`src/rtl/gfx_cmd_pkg.sv`:
```
// gfx_cmd_pkg
// Shared definitions for the graphics command path: the instruction word
// width and field layout, opcode values, the default inter-byte timeout,
// and the state type used by the UART command assembler.
package gfx_cmd_pkg;

  localparam int CMD_WIDTH = 24;

  // Field layout of an instruction word
  localparam int OPCODE_MSB = 23;
  localparam int OPCODE_LSB = 20;
  localparam int COLOUR_MSB = 19;
  localparam int COLOUR_LSB = 17;
  localparam int ADDR_MSB   = 16;
  localparam int ADDR_LSB   = 0;

  localparam logic [3:0] OP_ECHO   = 4'd1;
  localparam logic [3:0] OP_PUT    = 4'd2;
  localparam logic [3:0] OP_STREAM = 4'd3;
  localparam logic [3:0] OP_CLEAR  = 4'd4;

  // 5 ms at 100 MHz between bytes of one frame
  localparam int DEFAULT_TIMEOUT_CYCLES = 500_000;

  typedef struct packed {
    logic [3:0]  opcode;
    logic [2:0]  colour;
    logic [16:0] addr;
  } gfx_cmd_t;

  typedef enum logic {
    ST_COLLECT = 1'b0,
    ST_RECOVER = 1'b1
  } asm_state_t;

  function automatic logic [3:0] cmdOpcode(input logic [CMD_WIDTH-1:0] word);
    return word[OPCODE_MSB:OPCODE_LSB];
  endfunction

endpackage

```
`src/rtl/cmd_fifo.sv`:
```
// cmd_fifo
// Synchronous first-word-fall-through queue for instruction words.
// A push while full is accepted when a pop happens in the same cycle.
// While empty, o_Data keeps showing the last head word so the consumer
// side never sees stale memory contents.
//
// Ports:
//   i_Clk, i_Rst   clock, synchronous active-high reset
//   i_Clear        synchronous clear of all queued words
//   i_Push         write i_PushData (dropped if full and no pop)
//   i_Pop          remove the head word (ignored while empty)
//   o_Data         head word, held while empty
//   o_Full/o_Empty occupancy flags
module cmd_fifo
  import gfx_cmd_pkg::*;
#(
  parameter int WIDTH = CMD_WIDTH,
  parameter int DEPTH = 4
) (
  input  logic             i_Clk,
  input  logic             i_Rst,
  input  logic             i_Clear,
  input  logic             i_Push,
  input  logic [WIDTH-1:0] i_PushData,
  input  logic             i_Pop,
  output logic [WIDTH-1:0] o_Data,
  output logic             o_Full,
  output logic             o_Empty
);

  localparam int AW = $clog2(DEPTH);

  logic [WIDTH-1:0] r_mem [DEPTH];
  logic [AW-1:0]    r_wrPtr;
  logic [AW-1:0]    r_rdPtr;
  logic [AW:0]      r_count;
  logic [WIDTH-1:0] r_hold;

  logic w_full;
  logic w_empty;
  logic w_doPop;
  logic w_doPush;

  assign w_full   = (r_count == (AW+1)'(DEPTH));
  assign w_empty  = (r_count == '0);
  assign w_doPop  = i_Pop && !w_empty;
  assign w_doPush = i_Push && (!w_full || w_doPop);

  assign o_Full  = w_full;
  assign o_Empty = w_empty;
  assign o_Data  = w_empty ? r_hold : r_mem[r_rdPtr];

  // Storage array; no reset needed since occupancy tracks valid entries
  always_ff @(posedge i_Clk) begin
    if (!i_Rst && !i_Clear && w_doPush) begin
      r_mem[r_wrPtr] <= i_PushData;
    end
  end

  // Pointers, occupancy and the held head word. Pointers wrap naturally
  // because DEPTH is a power of two.
  always_ff @(posedge i_Clk) begin
    if (i_Rst) begin
      r_wrPtr <= '0;
      r_rdPtr <= '0;
      r_count <= '0;
      r_hold  <= '0;
    end else begin
      if (!w_empty) begin
        r_hold <= r_mem[r_rdPtr];
      end
      if (i_Clear) begin
        r_wrPtr <= '0;
        r_rdPtr <= '0;
        r_count <= '0;
      end else begin
        if (w_doPush) begin
          r_wrPtr <= r_wrPtr + 1'b1;
        end
        if (w_doPop) begin
          r_rdPtr <= r_rdPtr + 1'b1;
        end
        case ({w_doPush, w_doPop})
          2'b10:   r_count <= r_count + 1'b1;
          2'b01:   r_count <= r_count - 1'b1;
          default: r_count <= r_count;
        endcase
      end
    end
  end

endmodule

```
`src/rtl/uart_cmd_assembler.sv`:
```
// uart_cmd_assembler
// Packs bytes from the UART receiver into instruction words (first byte in
// the most significant position) and queues complete words for the
// graphics executor. A partial frame is discarded on an inter-byte timeout
// or on a receiver error; in both cases the receiver is reset with a
// one-cycle low pulse on o_RxResetN. A full queue only drops the word.
//
// Ports:
//   i_Clk, i_Rst      clock, synchronous active-high reset
//   i_RxData/Ready    received byte and its one-cycle strobe
//   i_RxError         receiver framing error
//   o_RxEnable        receiver enable (high once out of reset)
//   o_RxResetN        active-low receiver reset
//   i_Flush           clear partial frame and queue, counters kept
//   o_CmdData/Valid   head-of-queue word, queue not empty
//   i_CmdReady        consumer accepts head word
//   o_PartialBusy     a frame is partially collected
//   o_DropCount       words lost to a full queue (saturating)
//   o_TimeoutCount    partial frames lost to timeout (saturating)
//   o_ErrorCount      partial frames lost to receiver error (saturating)
module uart_cmd_assembler
  import gfx_cmd_pkg::*;
#(
  parameter int CMD_BYTES      = CMD_WIDTH / 8,
  parameter int FIFO_DEPTH     = 4,
  parameter int TIMEOUT_CYCLES = DEFAULT_TIMEOUT_CYCLES,
  parameter int CNT_WIDTH      = 8
) (
  input  logic                   i_Clk,
  input  logic                   i_Rst,
  input  logic [7:0]             i_RxData,
  input  logic                   i_RxReady,
  input  logic                   i_RxError,
  output logic                   o_RxEnable,
  output logic                   o_RxResetN,
  input  logic                   i_Flush,
  output logic [8*CMD_BYTES-1:0] o_CmdData,
  output logic                   o_CmdValid,
  input  logic                   i_CmdReady,
  output logic                   o_PartialBusy,
  output logic [CNT_WIDTH-1:0]   o_DropCount,
  output logic [CNT_WIDTH-1:0]   o_TimeoutCount,
  output logic [CNT_WIDTH-1:0]   o_ErrorCount
);

  localparam int WORD_W  = 8 * CMD_BYTES;
  localparam int SHIFT_W = 8 * (CMD_BYTES - 1);
  localparam int IDX_W   = $clog2(CMD_BYTES);
  localparam int TIMER_W = $clog2(TIMEOUT_CYCLES);

  localparam logic [IDX_W-1:0]   IDX_LAST   = IDX_W'(CMD_BYTES - 1);
  // The idle cycle seen with the timer at this value is the one that
  // takes it to TIMEOUT_CYCLES-1, so the frame is dropped on that cycle.
  localparam logic [TIMER_W-1:0] TIMER_LAST = TIMER_W'(TIMEOUT_CYCLES - 2);

  asm_state_t         r_state;
  logic [IDX_W-1:0]   r_byteIdx;
  logic [TIMER_W-1:0] r_timer;
  logic [SHIFT_W-1:0] r_shift;
  logic               r_rxEnable;
  logic               r_rxResetN;
  logic [CNT_WIDTH-1:0] r_dropCount;
  logic [CNT_WIDTH-1:0] r_timeoutCount;
  logic [CNT_WIDTH-1:0] r_errorCount;

  logic              w_partialBusy;
  logic              w_timeout;
  logic              w_pushReq;
  logic              w_pop;
  logic              w_drop;
  logic [WORD_W-1:0] w_word;
  logic              w_fifoFull;
  logic              w_fifoEmpty;

  assign w_partialBusy = (r_byteIdx != '0);
  assign w_timeout     = w_partialBusy && !i_RxReady && (r_timer == TIMER_LAST);

  // The earlier bytes sit in the shift register; the last byte goes
  // straight into the word so it is pushed in the cycle it arrives.
  assign w_word    = {r_shift, i_RxData};
  assign w_pushReq = (r_state == ST_COLLECT) && !i_Flush && !i_RxError &&
                     i_RxReady && (r_byteIdx == IDX_LAST);
  assign w_pop     = i_CmdReady && !w_fifoEmpty;
  assign w_drop    = w_pushReq && w_fifoFull && !w_pop;

  cmd_fifo #(
    .WIDTH (WORD_W),
    .DEPTH (FIFO_DEPTH)
  ) u_fifo (
    .i_Clk      (i_Clk),
    .i_Rst      (i_Rst),
    .i_Clear    (i_Flush),
    .i_Push     (w_pushReq),
    .i_PushData (w_word),
    .i_Pop      (i_CmdReady),
    .o_Data     (o_CmdData),
    .o_Full     (w_fifoFull),
    .o_Empty    (w_fifoEmpty)
  );

  // Frame collection and recovery. Event priority inside COLLECT is
  // flush, receiver error, timeout, then byte capture. RECOVER lasts one
  // cycle with the receiver held in reset and all input bytes ignored.
  always_ff @(posedge i_Clk) begin
    if (i_Rst) begin
      r_state        <= ST_COLLECT;
      r_byteIdx      <= '0;
      r_timer        <= '0;
      r_shift        <= '0;
      r_rxEnable     <= 1'b0;
      r_rxResetN     <= 1'b0;
      r_dropCount    <= '0;
      r_timeoutCount <= '0;
      r_errorCount   <= '0;
    end else begin
      r_rxEnable <= 1'b1;
      r_rxResetN <= 1'b1;
      case (r_state)
        ST_RECOVER: begin
          r_state   <= ST_COLLECT;
          r_byteIdx <= '0;
          r_timer   <= '0;
        end
        ST_COLLECT: begin
          if (i_Flush) begin
            r_byteIdx <= '0;
            r_timer   <= '0;
          end else if (i_RxError) begin
            r_byteIdx  <= '0;
            r_timer    <= '0;
            r_state    <= ST_RECOVER;
            r_rxResetN <= 1'b0;
            if (r_errorCount != '1) begin
              r_errorCount <= r_errorCount + 1'b1;
            end
          end else if (w_timeout) begin
            r_byteIdx  <= '0;
            r_timer    <= '0;
            r_state    <= ST_RECOVER;
            r_rxResetN <= 1'b0;
            if (r_timeoutCount != '1) begin
              r_timeoutCount <= r_timeoutCount + 1'b1;
            end
          end else if (i_RxReady) begin
            r_shift <= SHIFT_W'({r_shift, i_RxData});
            r_timer <= '0;
            if (r_byteIdx == IDX_LAST) begin
              r_byteIdx <= '0;
              if (w_drop && (r_dropCount != '1)) begin
                r_dropCount <= r_dropCount + 1'b1;
              end
            end else begin
              r_byteIdx <= r_byteIdx + 1'b1;
            end
          end else if (w_partialBusy) begin
            r_timer <= r_timer + 1'b1;
          end
        end
        default: begin
          r_state <= ST_COLLECT;
        end
      endcase
    end
  end

  assign o_RxEnable     = r_rxEnable;
  assign o_RxResetN     = r_rxResetN;
  assign o_CmdValid     = !w_fifoEmpty;
  assign o_PartialBusy  = w_partialBusy;
  assign o_DropCount    = r_dropCount;
  assign o_TimeoutCount = r_timeoutCount;
  assign o_ErrorCount   = r_errorCount;

endmodule
```
`config.mk`:
```
export PLATFORM = ihp-sg13g2
export DESIGN_NAME = uart_cmd_assembler
export DESIGN_NICKNAME = d
export VERILOG_FILES = /design/src/rtl/gfx_cmd_pkg.sv /design/src/rtl/cmd_fifo.sv /design/src/rtl/uart_cmd_assembler.sv
export SDC_FILE = /design/constraint.sdc
export NUM_CORES = 1
export LEC_CHECK = 0
export BUFFER_PORTS_ARGS = -buffer_cell sg13g2_buf_2
export CAP_MARGIN = 5
export CORE_UTILIZATION = 53
export DETAILED_ROUTE_END_ITERATION = 7
export GPL_TIMING_DRIVEN = 0
export PLACE_DENSITY_LB_ADDON = 0.1
export SYNTH_ARGS = -nofsm -noshare
export SYNTH_HDL_FRONTEND = slang
export SYNTH_SLANG_ARGS = --single-unit
```
`constraint.sdc`:
```
create_clock -name i_Clk -period 1.6 [get_ports i_Clk]
set_input_delay 0.24 -clock i_Clk [delete_from_list [all_inputs] [get_ports i_Clk]]
set_output_delay 0.24 -clock i_Clk [all_outputs]
set_load 0.05 [all_outputs]
```
# Yosys cells after proc, flatten, opt, wreduce, memory -nomap -nowiden
# Memory sizes are Yosys's and may differ from the RTL's. A register that Yosys moved wholly into a read port is not among the register bits.
# Cells that the tools add are included.
# W data, S select, Z words.
[totals] register_bits=95 ramBits=96 in_bits=14 output_inout_bits=52 elab_cells=93 mem_count=1
[classes] n_addsub=9 eq_ne=10 n_mux=27 n_bitwise=4 n_reduce_logical=29
[mem_list] memory="u_fifo.r_mem" words=4 width=24 read_ports=1 rd_ports_with_merged_regs=1 wr=1 line_no="cmd_fifo.sv:33" text="logic [WIDTH-1:0] r_mem [DEPTH];"
[ops] op="$mux W19" count=5
[ops] op="$pmux W19 S2" count=1
[ops] op="$add A8 B1 Y8 const B" count=3
[ops] op="$mux W24" count=1
[ops] op="$ne A8 B8 Y1 const B" count=3
[ops] op="$add A19 B1 Y19 const B" count=1
[ops] op="$eq A19 B19 Y1 const B" count=1
[ops] op="$mux W2" count=7
[ops] op="$logic_and A1 B1 Y1" count=13
[ops] op="$mux W1" count=10
[ops] op="$reduce_and A5 Y1" count=2
[ops] op="$logic_not A1 Y1" count=7
[ops] op="$reduce_and A7 Y1" count=1
[ops] op="$add A2 B1 Y2 const B" count=3
[ops] op="$ne A6 B6 Y1 const B" count=1
[ops] op="$pmux W3 S2" count=1
[ops] op="$ne A5 B5 Y1 const B" count=1
[ops] op="$eq A2 B2 Y1 const B" count=2
[ops] op="$not A1 Y1" count=4
[ops] op="$pmux W2 S2" count=1
[ops] op="$reduce_and A4 Y1" count=1
[ops] op="$reduce_bool A2 Y1" count=2
[ops] op="$add A3 B1 Y3 const B" count=1
[ops] op="$eq A3 B3 Y1 const B" count=1
[ops] op="6 further kinds" count=6

# Longest topological paths before layout
# Gate-level depths: netlist of run 1.
[depth] word_depth=9 mapped_depth=9

# Modules after synthesis
# A second synthesis of run 1 with hierarchy kept.
[hier_totals] cells_unflattened=713 hier_area_um2=16590.8
[modules_own_cells] module="cmd_fifo" n_inst=1 cells_per_inst=375 area_each_um2=10920.9
[modules_own_cells] module="uart_cmd_assembler" n_inst=1 cells_per_inst=338 area_each_um2=5670.0

# Least setup slack after synthesis of run 1
# Ideal clock, no wire load.
[synth_timing] kind="register -> register" start="register (tool-made name)" end="register u_fifo.r_hold[13], read port of u_fifo.r_mem" t_arrival_ps=1326 path_slack_ps=156 stages_incl_launch_ff=6 n_path_buf=2 path_cell_list="dfrbpq_1 -> buf_2 -> buf_1 -> mux4_1 -> mux2_1 -> and2_1"
[synth_rtl] element="to (decl)" line_no="cmd_fifo.sv:37" text="logic [WIDTH-1:0] r_hold;"

==> metrics.txt, run 1 <==
I/O pin count 66; share of layout cells above drive strength 1 0.1534; Core ar. 30550 um2; synth unique cells 34; VDD IR max 8.856 mV; most common cell in the netlist dfrbpq_1; Slew HR 0.8400; Tot GR Track Use 0.08567; Synth top area share 0.5748; power density over cell area ~540 nW/um2; crit path time final approximately 1.5 ns; area share of and/or/nand/nor cells after synthesis 0.1392; layout overhead on the synthesized area 26.42%; Hold Path Depth 3; largest net degree at the start of global routing 17; die width between 200 and 250 um; max-fanout violation count 1; Worst Max-Slew Pin Slew 0.4013 ns; Synth area leader dfrbpq_1; Pins Over Slew Limit 0; vias in the first global route between 6000 and 7000; CP Max Fanout 8; RSZ-0062 raised after global routing yes; #FFs+latches synth slightly below 200; Num CTS Buffers just under 50; # fillers approximately 1400; failing checks max-fanout violations; critical path class reg2out; first-pass GRT wire length 44.27 mm; Routed WL around 28 mm; largest cells by area after synthesis dfrbpq_1 57%, mux2_1 13%, mux4_1 5.6%, nor2_1 2.3%, nand2_1 2.2%; Avg WL per Cell between 20 and 30 um; total die area between 40000 and 50000 um2; initial antenna violation count 0; # rows 46; post-route cell area ~21000 um2; final core occ 0.6807; Worst EP arrival 1.31 ns; Min-Delay Path Class in2reg; post-DP HPWL 20.53 mm; dpl cell area about 19000 um2; clock slew at reported path FFs approximately 0.030 ns; Hold Fails Final Rpt 0; sequential-to-total area share from yosys stat 0.5748; Root Driver buf_8; MaxCap Viol Count 0; TritonCTS clock tree done; via count 5967; mux contribution to synthesized area 0.1902; Clock Skews between 0.006 and 0.007 ns; H-tree lvl count 5; die height roughly 210 um; Initial Utilization 0.5385; Period Utilization, post-route 0.9662; well tap count 0; Final #Nets between 1000 and 1500; XOR/XNOR share of the synthesized area 0.02206; Cell Area, Synth approximately 16000 um2; Max Clk Rate about 650 MHz; Ant. Diodes 0; DR iter-0 viols ~230; Final Total Pwr 11.15 mW; Skew-Pair Late Insertion Delay 0.37 ns; vias per cell 5.515; synthesized netlist cell count approximately 730; compound-gate portion of the synthesized area 0.03111; setup violators final 0; syn avg cell area between 20 and 25 um2; Top FF cell, synth dfrbpq_1; Yosys warning total 1; # DRC 0; largest family of logic cells by synthesized area multiplexers; CP endpoint kind output pin; input/output buffers 62; Worst Path Required 1.36 ns; clk buf depth 3; element type at the critical path start register; DRT Pass-1 Iters 4; top post-synthesis cells by count 193 x dfrbpq_1, 122 x mux2_1, 52 x nor2_1, 49 x nand2_1, 39 x a21oi_1; Routed Antenna Nets 0; R2R cell count 8; leakage power between 700 and 800 nW; CTS Sinks ~190; global route total overflow 0; GP Congestion between 0.4 and 0.5; status finished with violations
sequential cells by signal, summed over array words and instances (netlist names), named ones only:
signal / count
u_fifo.r_mem: 96
u_fifo.r_hold: 24
r_timer: 19
r_shift: 16
o_DropCount: 8
o_ErrorCount: 8
o_TimeoutCount: 8
u_fifo.r_count: 3
r_byteIdx: 2
u_fifo.r_rdPtr: 2
u_fifo.r_wrPtr: 2
o_RxEnable: 1
o_RxResetN: 1
r_state: 1
per-layer routing:
| metal | wire length (um) | part of all wire | GRT usage | vias to the layer above |
|---|---|---|---|---|
| Metal1 | - | - | - | 3272 |
| Metal2 | 15400 | 0.55 | 0.2119 | 2658 |
| Metal3 | 12280 | 0.44 | 0.1384 | 37 |
| Metal4 | 113 | 0.0041 | 0 | 0 |
| Metal5 | 0 | 0 | 0 | - |
cell families (layout without fill, tap and decap cells):
family                    count (synthesis)  in the layout
AOI/OAI and AO/OA                        56             56
xor gates and xnor gates                 25             25
buffers and inverters                    65            223
DFF                                     193            193
muxes                                   146            146
other                                     1            193
and+or+nand+nor                         246            246
worst max-delay path: stages, from the launching register on:
cell	delay [ns]
dfrbpq_1	0.19
buf_8	0.09
buf_8	0.08
buf_16	0.09
mux4_1	0.24
mux2_1	0.15
buf_8	0.10
final cells by class:
| cell class | instances | area, um2 | area share |
|---|---|---|---|
| Clock buffer | 49 | 1504 | 0.07233 |
| Clock inverter | 1 | 5.443 | 0.0002618 |
| Buffer | 44 | 696.7 | 0.03351 |
| Multi-Input combinational cell | 473 | 6309 | 0.3034 |
| Tie cell | 193 | 1401 | 0.06736 |
| Timing Repair Buffer | 112 | 1325 | 0.06369 |
| Inverter | 17 | 92.53 | 0.004450 |
| Sequential cell | 193 | 9462 | 0.4550 |
final timing paths:
kind / to / slack [ns] / start
max: o_CmdData[9] / 0.05 / register
min: r_shift[1] / 0.07 / i_RxData[1]
max reg2reg: u_fifo.r_mem[0][19] / 0.06 / r_byteIdx[1]
min reg2reg: r_timer[8] / 0.31 / r_timer[8]
through the flow:
stage | instances | TNS, ns | hold slack (ns) | setup WS (ns)
6_report | 1082 | 0 | 0.07182 | 0.05409
5_1_grt | 1082 | -0.1143 | 0.06291 | -0.03251
4_1_cts | 1069 | 0 | 0.04811 | 0.0009591
3_5_place_dp | 1014 | -20.23 | 0.2963 | -0.3044
3_3_place_gp | 986 | -1.062 | 0.2978 | -0.1000
2_1_floorplan | 924 | 0 | 0.2755 | 0.1559
timing repair:
item | CTS | global route
gates resized for setup | 74 | 20
hold buffers | 0 | 0
setup buffers | 7 | 15
setup endpoints to repair | 96 | 89
pin swaps | 2 | 3
placed cells by master (no fill, tap or decap), drive strengths merged, types with 6 or more instances in the layout:
cell	Yosys	final
a21oi	39	39
mux4	24	24
nor2b	13	13
nand3b	6	6
dfrbpq	193	193
nor3	18	18
inv	17	18
nor2	52	52
buf	48	205
nand4	16	16
mux2	122	122
xor2	13	13
and2	35	35
xnor2	12	12
nand2	50	50
nor4	7	7
tiehi	1	193
o21ai	16	16
nand3	20	20
and4	11	11
or4	6	6
power by group:
part	switching, mW	internal [mW]
Combinational	0.134	0.0340
Sequential	0.0125	6.55
Clock	1.45	2.97
Total	1.60	9.55
(Power assumes the default switching activity.)
==> run 2, diff against run 1 <==
CORE_UTILIZATION = 40   (was 53)
HOLD_SLACK_MARGIN = 0.12   (was not set)
MAX_ROUTING_LAYER = Metal4   (was not set)
==> metrics.txt, run 2 (synthesis gave the netlist of run 1 again) <==
status finished with violations; failing checks max-fanout violations; leakage power 1350 nW (+80%); final core occ 0.5196 (-0.1611); first-pass GRT wire length 43.80 mm (-1.0%); Routed Antenna Nets 0 (unchanged); DRT Pass-1 Iters 4 (unchanged); CP Max Fanout 8 (unchanged); vias per cell 5.380 (-2.4%); worst r2r src r_byteIdx[1]; Final #Nets 1113 (+1.5%); Avg WL per Cell 25.95 um (+1.0%); post-DP HPWL 20.99 mm (+2.2%); Worst Max-Slew Pin Slew 0.4191 ns (+0.01782 ns); global route total overflow 0 (unchanged); total die area 56540 um2 (+27%); Biggest register u_fifo.r_mem; Pins Over Slew Limit 0 (unchanged); final cell count without fillers 1098 (+1.5%); max-fanout violation count 1 (unchanged); CP endpoint o_CmdData[8]; element type at the critical path start register; CTS Sinks 193 (unchanged); # rows 53 (+15%); biggest regs u_fifo.r_mem x96, u_fifo.r_hold x24, r_timer x19; Hold Fails Final Rpt 0 (unchanged); final setup margin 0.07955 ns (+0.02546 ns); Clock Skews 0.005032 ns (-0.001206 ns); DR iter-0 viols 241 (+3.9%); # DRC 0 (unchanged); Period Utilization, post-route 0.9503 (-0.01591); final hold slack 0.1352 ns (+0.06342 ns); well tap count 0 (unchanged); R2R cell count 8 (unchanged); TritonCTS clock tree done; Num CTS Buffers 49 (unchanged); max reg flops 96 (unchanged); worst slack, placed -0.3115 ns (-0.007011 ns); Max Clk Rate 657.7 MHz (+1.7%); RSZ-0062 raised after global routing yes; clk buf depth 3 (unchanged); power density over cell area 532.1 nW/um2 (-0.78%); post-route cell area 21040 um2 (+1.2%); commonest non-fill, non-tap cell in the layout tiehi; vias in the first global route 6392 (-2.5%); GP Congestion 0.6006 (+22%); CP endpoint kind output pin; r2r setup slk 0.11 ns (+0.05 ns); setup tns final 0 ns (unchanged); Ant. Diodes 0 (unchanged); Initial Utilization 0.4063 (-0.1322); setup violators final 0 (unchanged); Min-Delay Path Class in2reg; crit path time final 1.520 ns (-0.02546 ns); I/O pin count 66 (unchanged); r2r endpoint u_fifo.r_mem[0][8]; clock slew at reported path FFs 0.03 ns (about the same); Root Driver buf_8; MaxCap Viol Count 0 (unchanged); Core ar. 40480 um2 (+33%); initial antenna violation count 0 (unchanged); Final Total Pwr 11.19 mW (+0.37%); dpl cell area 18610 um2 (unchanged); die height 237.8 um (+13%); VDD IR max 7.979 mV (-9.9%); input/output buffers 62 (unchanged); most frequent cells in the layout 193 x tiehi, 188 x dfrbpq_1, 119 x mux2_1; Routed WL 28.50 mm (+2.5%); layout overhead on the synthesized area 27.88%; critical path class reg2out; Worst EP arrival 1.28 ns (-0.03 ns); Worst Path Required 1.36 ns (about the same); Skew-Pair Late Insertion Delay 0.37 ns (about the same); largest net degree at the start of global routing 17 (unchanged); count of placed standard cells including taps 1014 (unchanged); die width 237.8 um (+13%); via count 5907 (-1.0%); Tot GR Track Use 0.09320 (+0.007533); H-tree lvl count 5 (unchanged); share of layout cells above drive strength 1 0.1548 (+0.001407); Slew HR 0.8329 (-0.007107)
## run 2: cell count changes in the layout (fill, tap and decap cells not counted), moves of 2 or more
cell           delta
buf_2             +2
dlygate4sd3_1    +11
buf_1             +2
buf_4             +2
buf_8             -2
## run 2: power breakdown
part           switching [mW]  internal [mW]
sequential             0.0124           6.55
combinational           0.134         0.0489
clock                    1.48           2.97
total                    1.62           9.57
## run 2: final cells by class
| type | count | area (um2) |
|---|---|---|
| tie cells | 193 | 1401 |
| repair buffers | 128 | 1537 |
| plain buffers | 44 | 723.9 |
| flip-flops and latches | 193 | 9464 |
| clock buffers | 49 | 1504 |
| inverters | 17 | 92.53 |
| fillers | 2218 | 19450 |
| multi-input cells | 473 | 6309 |
| clock inverters | 1 | 5.443 |
## run 2: timing repair
action | CTS | global route
hold buffers | 11 | 0
resized for setup | 77 | 20
cloned | 0 | 0
hold endpoints to repair | 43 | 0
pin swaps | 2 | 3
setup buffers | 4 | 23
endpoints found under the setup margin | 104 | 92
## run 2: worst min path at each step
stage,from,end,depth (start not counted)
after floorplan,r_timer[8],r_timer[8],2
after global placement,r_timer[8],r_timer[8],2
after detailed placement,r_timer[8],r_timer[8],2
after CTS,i_Flush,r_byteIdx[0],3
after global routing,i_RxError,o_ErrorCount[4],4
final,i_Flush,r_byteIdx[0],3
## run 2: critical path, cell delays in order (launching register included)
cell and delay [ns]:
dfrbpq_2 0.19, buf_8 0.09, buf_16 0.08, buf_16 0.08, mux4_1 0.23, mux2_1 0.13
buf_4 0.11
## run 2: metal layers
metal | GRT usage | wire length, um
Metal2 | 0.1616 | 15200
Metal3 | 0.1123 | 13040
Metal4 | 0.0003806 | 256
Metal5 | - | 0
==> run 3, diff against run 2 <==
CELL_PAD_IN_SITES_DETAIL_PLACEMENT = 0   (was not set)
CELL_PAD_IN_SITES_GLOBAL_PLACEMENT = 2   (was not set)
CTS_CLUSTER_DIAMETER = 120   (was not set)
CTS_CLUSTER_SIZE = 7   (was not set)
==> metrics.txt, run 3 (synthesis gave the netlist of run 1 again) <==
status finished with violations; failing checks max-fanout violations; setup violators final 0 (unchanged); Routed WL 29.29 mm (+2.8%); Max Clk Rate 648.3 MHz (-1.4%); Worst Path Required 1.36 ns (about the same); layout overhead on the synthesized area 27.85% (about the same); Final #Nets 1113 (unchanged); crit path time final 1.543 ns (+0.02211 ns); I/O pin count 66 (unchanged); CTS Sinks 193 (unchanged); # DRC 0 (unchanged); clk buf depth 3 (unchanged); max-fanout violation count 1 (unchanged); Worst Max-Slew Pin Slew 0.4250 ns (+0.005869 ns); Routed Antenna Nets 0 (unchanged); Root Driver buf_8; DR iter-0 viols 207 (-14%); clock slew at reported path FFs 0.03 ns (about the same); worst slack, placed -0.3377 ns (-0.02624 ns); critical path class reg2out; leakage power 1350 nW (about the same); RSZ-0062 raised after global routing yes; max reg flops 96 (unchanged); final setup margin 0.05744 ns (-0.02211 ns); Tot GR Track Use 0.09534 (+0.002136); GP Congestion 0.6094 (+1.5%); CP Max Fanout 8 (unchanged); Clock Skews 0.005039 ns (+0.000007250 ns); share of layout cells above drive strength 1 0.1503 (-0.004554); die width 237.8 um (unchanged); Ant. Diodes 0 (unchanged); vias per cell 5.470 (+1.7%); dpl cell area 18610 um2 (unchanged); biggest regs u_fifo.r_mem x96, u_fifo.r_hold x24, r_timer x19; power density over cell area 532.6 nW/um2 (about the same); initial antenna violation count 0 (unchanged); well tap count 0 (unchanged); vias in the first global route 6599 (+3.2%); commonest non-fill, non-tap cell in the layout tiehi; Initial Utilization 0.4063 (unchanged); H-tree lvl count 5 (unchanged); first-pass GRT wire length 45.29 mm (+3.4%); element type at the critical path start register; Avg WL per Cell 26.67 um (+2.8%); Slew HR 0.8305 (-0.002341); Skew-Pair Late Insertion Delay 0.37 ns (about the same); total die area 56540 um2 (unchanged); input/output buffers 62 (unchanged); die height 237.8 um (unchanged); DRT Pass-1 Iters 4 (unchanged); most frequent cells in the layout 193 x tiehi, 189 x dfrbpq_1, 120 x mux2_1; # rows 53 (unchanged); post-DP HPWL 21.57 mm (+2.8%); VDD IR max 6.240 mV (-22%); MaxCap Viol Count 0 (unchanged); Min-Delay Path Class in2reg; Biggest register u_fifo.r_mem; Hold Fails Final Rpt 0 (unchanged); post-route cell area 21030 um2 (about the same); Num CTS Buffers 49 (unchanged); CP endpoint kind output pin; Worst EP arrival 1.30 ns (+0.02 ns); TritonCTS clock tree done; Pins Over Slew Limit 0 (unchanged); via count 6006 (+1.7%); largest net degree at the start of global routing 17 (unchanged); Core ar. 40480 um2 (unchanged); Period Utilization, post-route 0.9641 (+0.01382); global route total overflow 0 (unchanged)
## run 3: changes by cell type in the layout (fill, tap and decap cells not counted), moves of 2 or more
cell,previous run,this run
buf_1,58,63
buf_4,32,28
buf_8,51,54
buf_2,45,43
dlygate4sd3_1,11,9
## run 3: worst paths after layout
| kind | to | cells after the start | slack (ns) | start |
|---|---|---|---|---|
| worst min register to register | o_ErrorCount[7] | 2 | 0.31 | o_ErrorCount[7] |
| worst max register to register | u_fifo.r_mem[1][22] | 8 | 0.11 | r_byteIdx[1] |
| worst max-delay path | o_CmdData[19] | 6 | 0.06 | register |
| worst min-delay path | r_byteIdx[0] | 3 | 0.16 | i_Flush |
## run 3: per-layer routing
layer	wire length (um)	global-route usage
Metal2	15970	0.1646
Metal3	13150	0.1157
Metal4	160	0
Metal5	0	-
## run 3: layout make-up
cell class,instances,area [um2]
Timing Repair Buffer,129,1533
Clock buffer,49,1504
Clock inverter,1,5.443
Multi-Input combinational cell,473,6307
Fill cell,2225,19450
Sequential cell,193,9462
Inverter,17,92.53
Buffer,43,725.8
Tie cell,193,1401
## run 3: metrics by stage
step | cells | setup TNS [ns] | power, mW | hold slack, ns | utilization
6_report | 1098 | 0 | 11.20 | 0.1565 | 0.5195
5_1_grt | 1098 | -0.1154 | 11.51 | 0.1419 | 0.5195
2_1_floorplan | 924 | 0 | 6.720 | 0.2755 | -
4_1_cts | 1076 | -0.01655 | 11.27 | 0.1329 | 0.5107
3_3_place_gp | 986 | -3.110 | 6.779 | 0.3034 | 0.4546
3_5_place_dp | 1014 | -23.81 | 6.788 | 0.3060 | 0.4596
## run 3: report_power, final
part           internal [mW]  switching (mW)  total, mW
Sequential              6.55          0.0127       6.56
Clock                   2.97            1.49       4.46
Combinational         0.0455           0.138      0.183
## run 3: critical path, cell delays in order, from the launching register on
cell and delay (ns):
dfrbpq_1 0.18, buf_8 0.09, buf_16 0.07, buf_16 0.08
mux4_1 0.25, mux2_1 0.15, buf_8 0.10
## run 3: what timing repair did
item,in CTS,in global routing
hold buffers,9,0
pin swaps,2,4
setup buffers,6,24
endpoints found under the setup margin,105,91
gates cloned,0,0
resized for setup,74,23
endpoints found under the hold margin,41,0
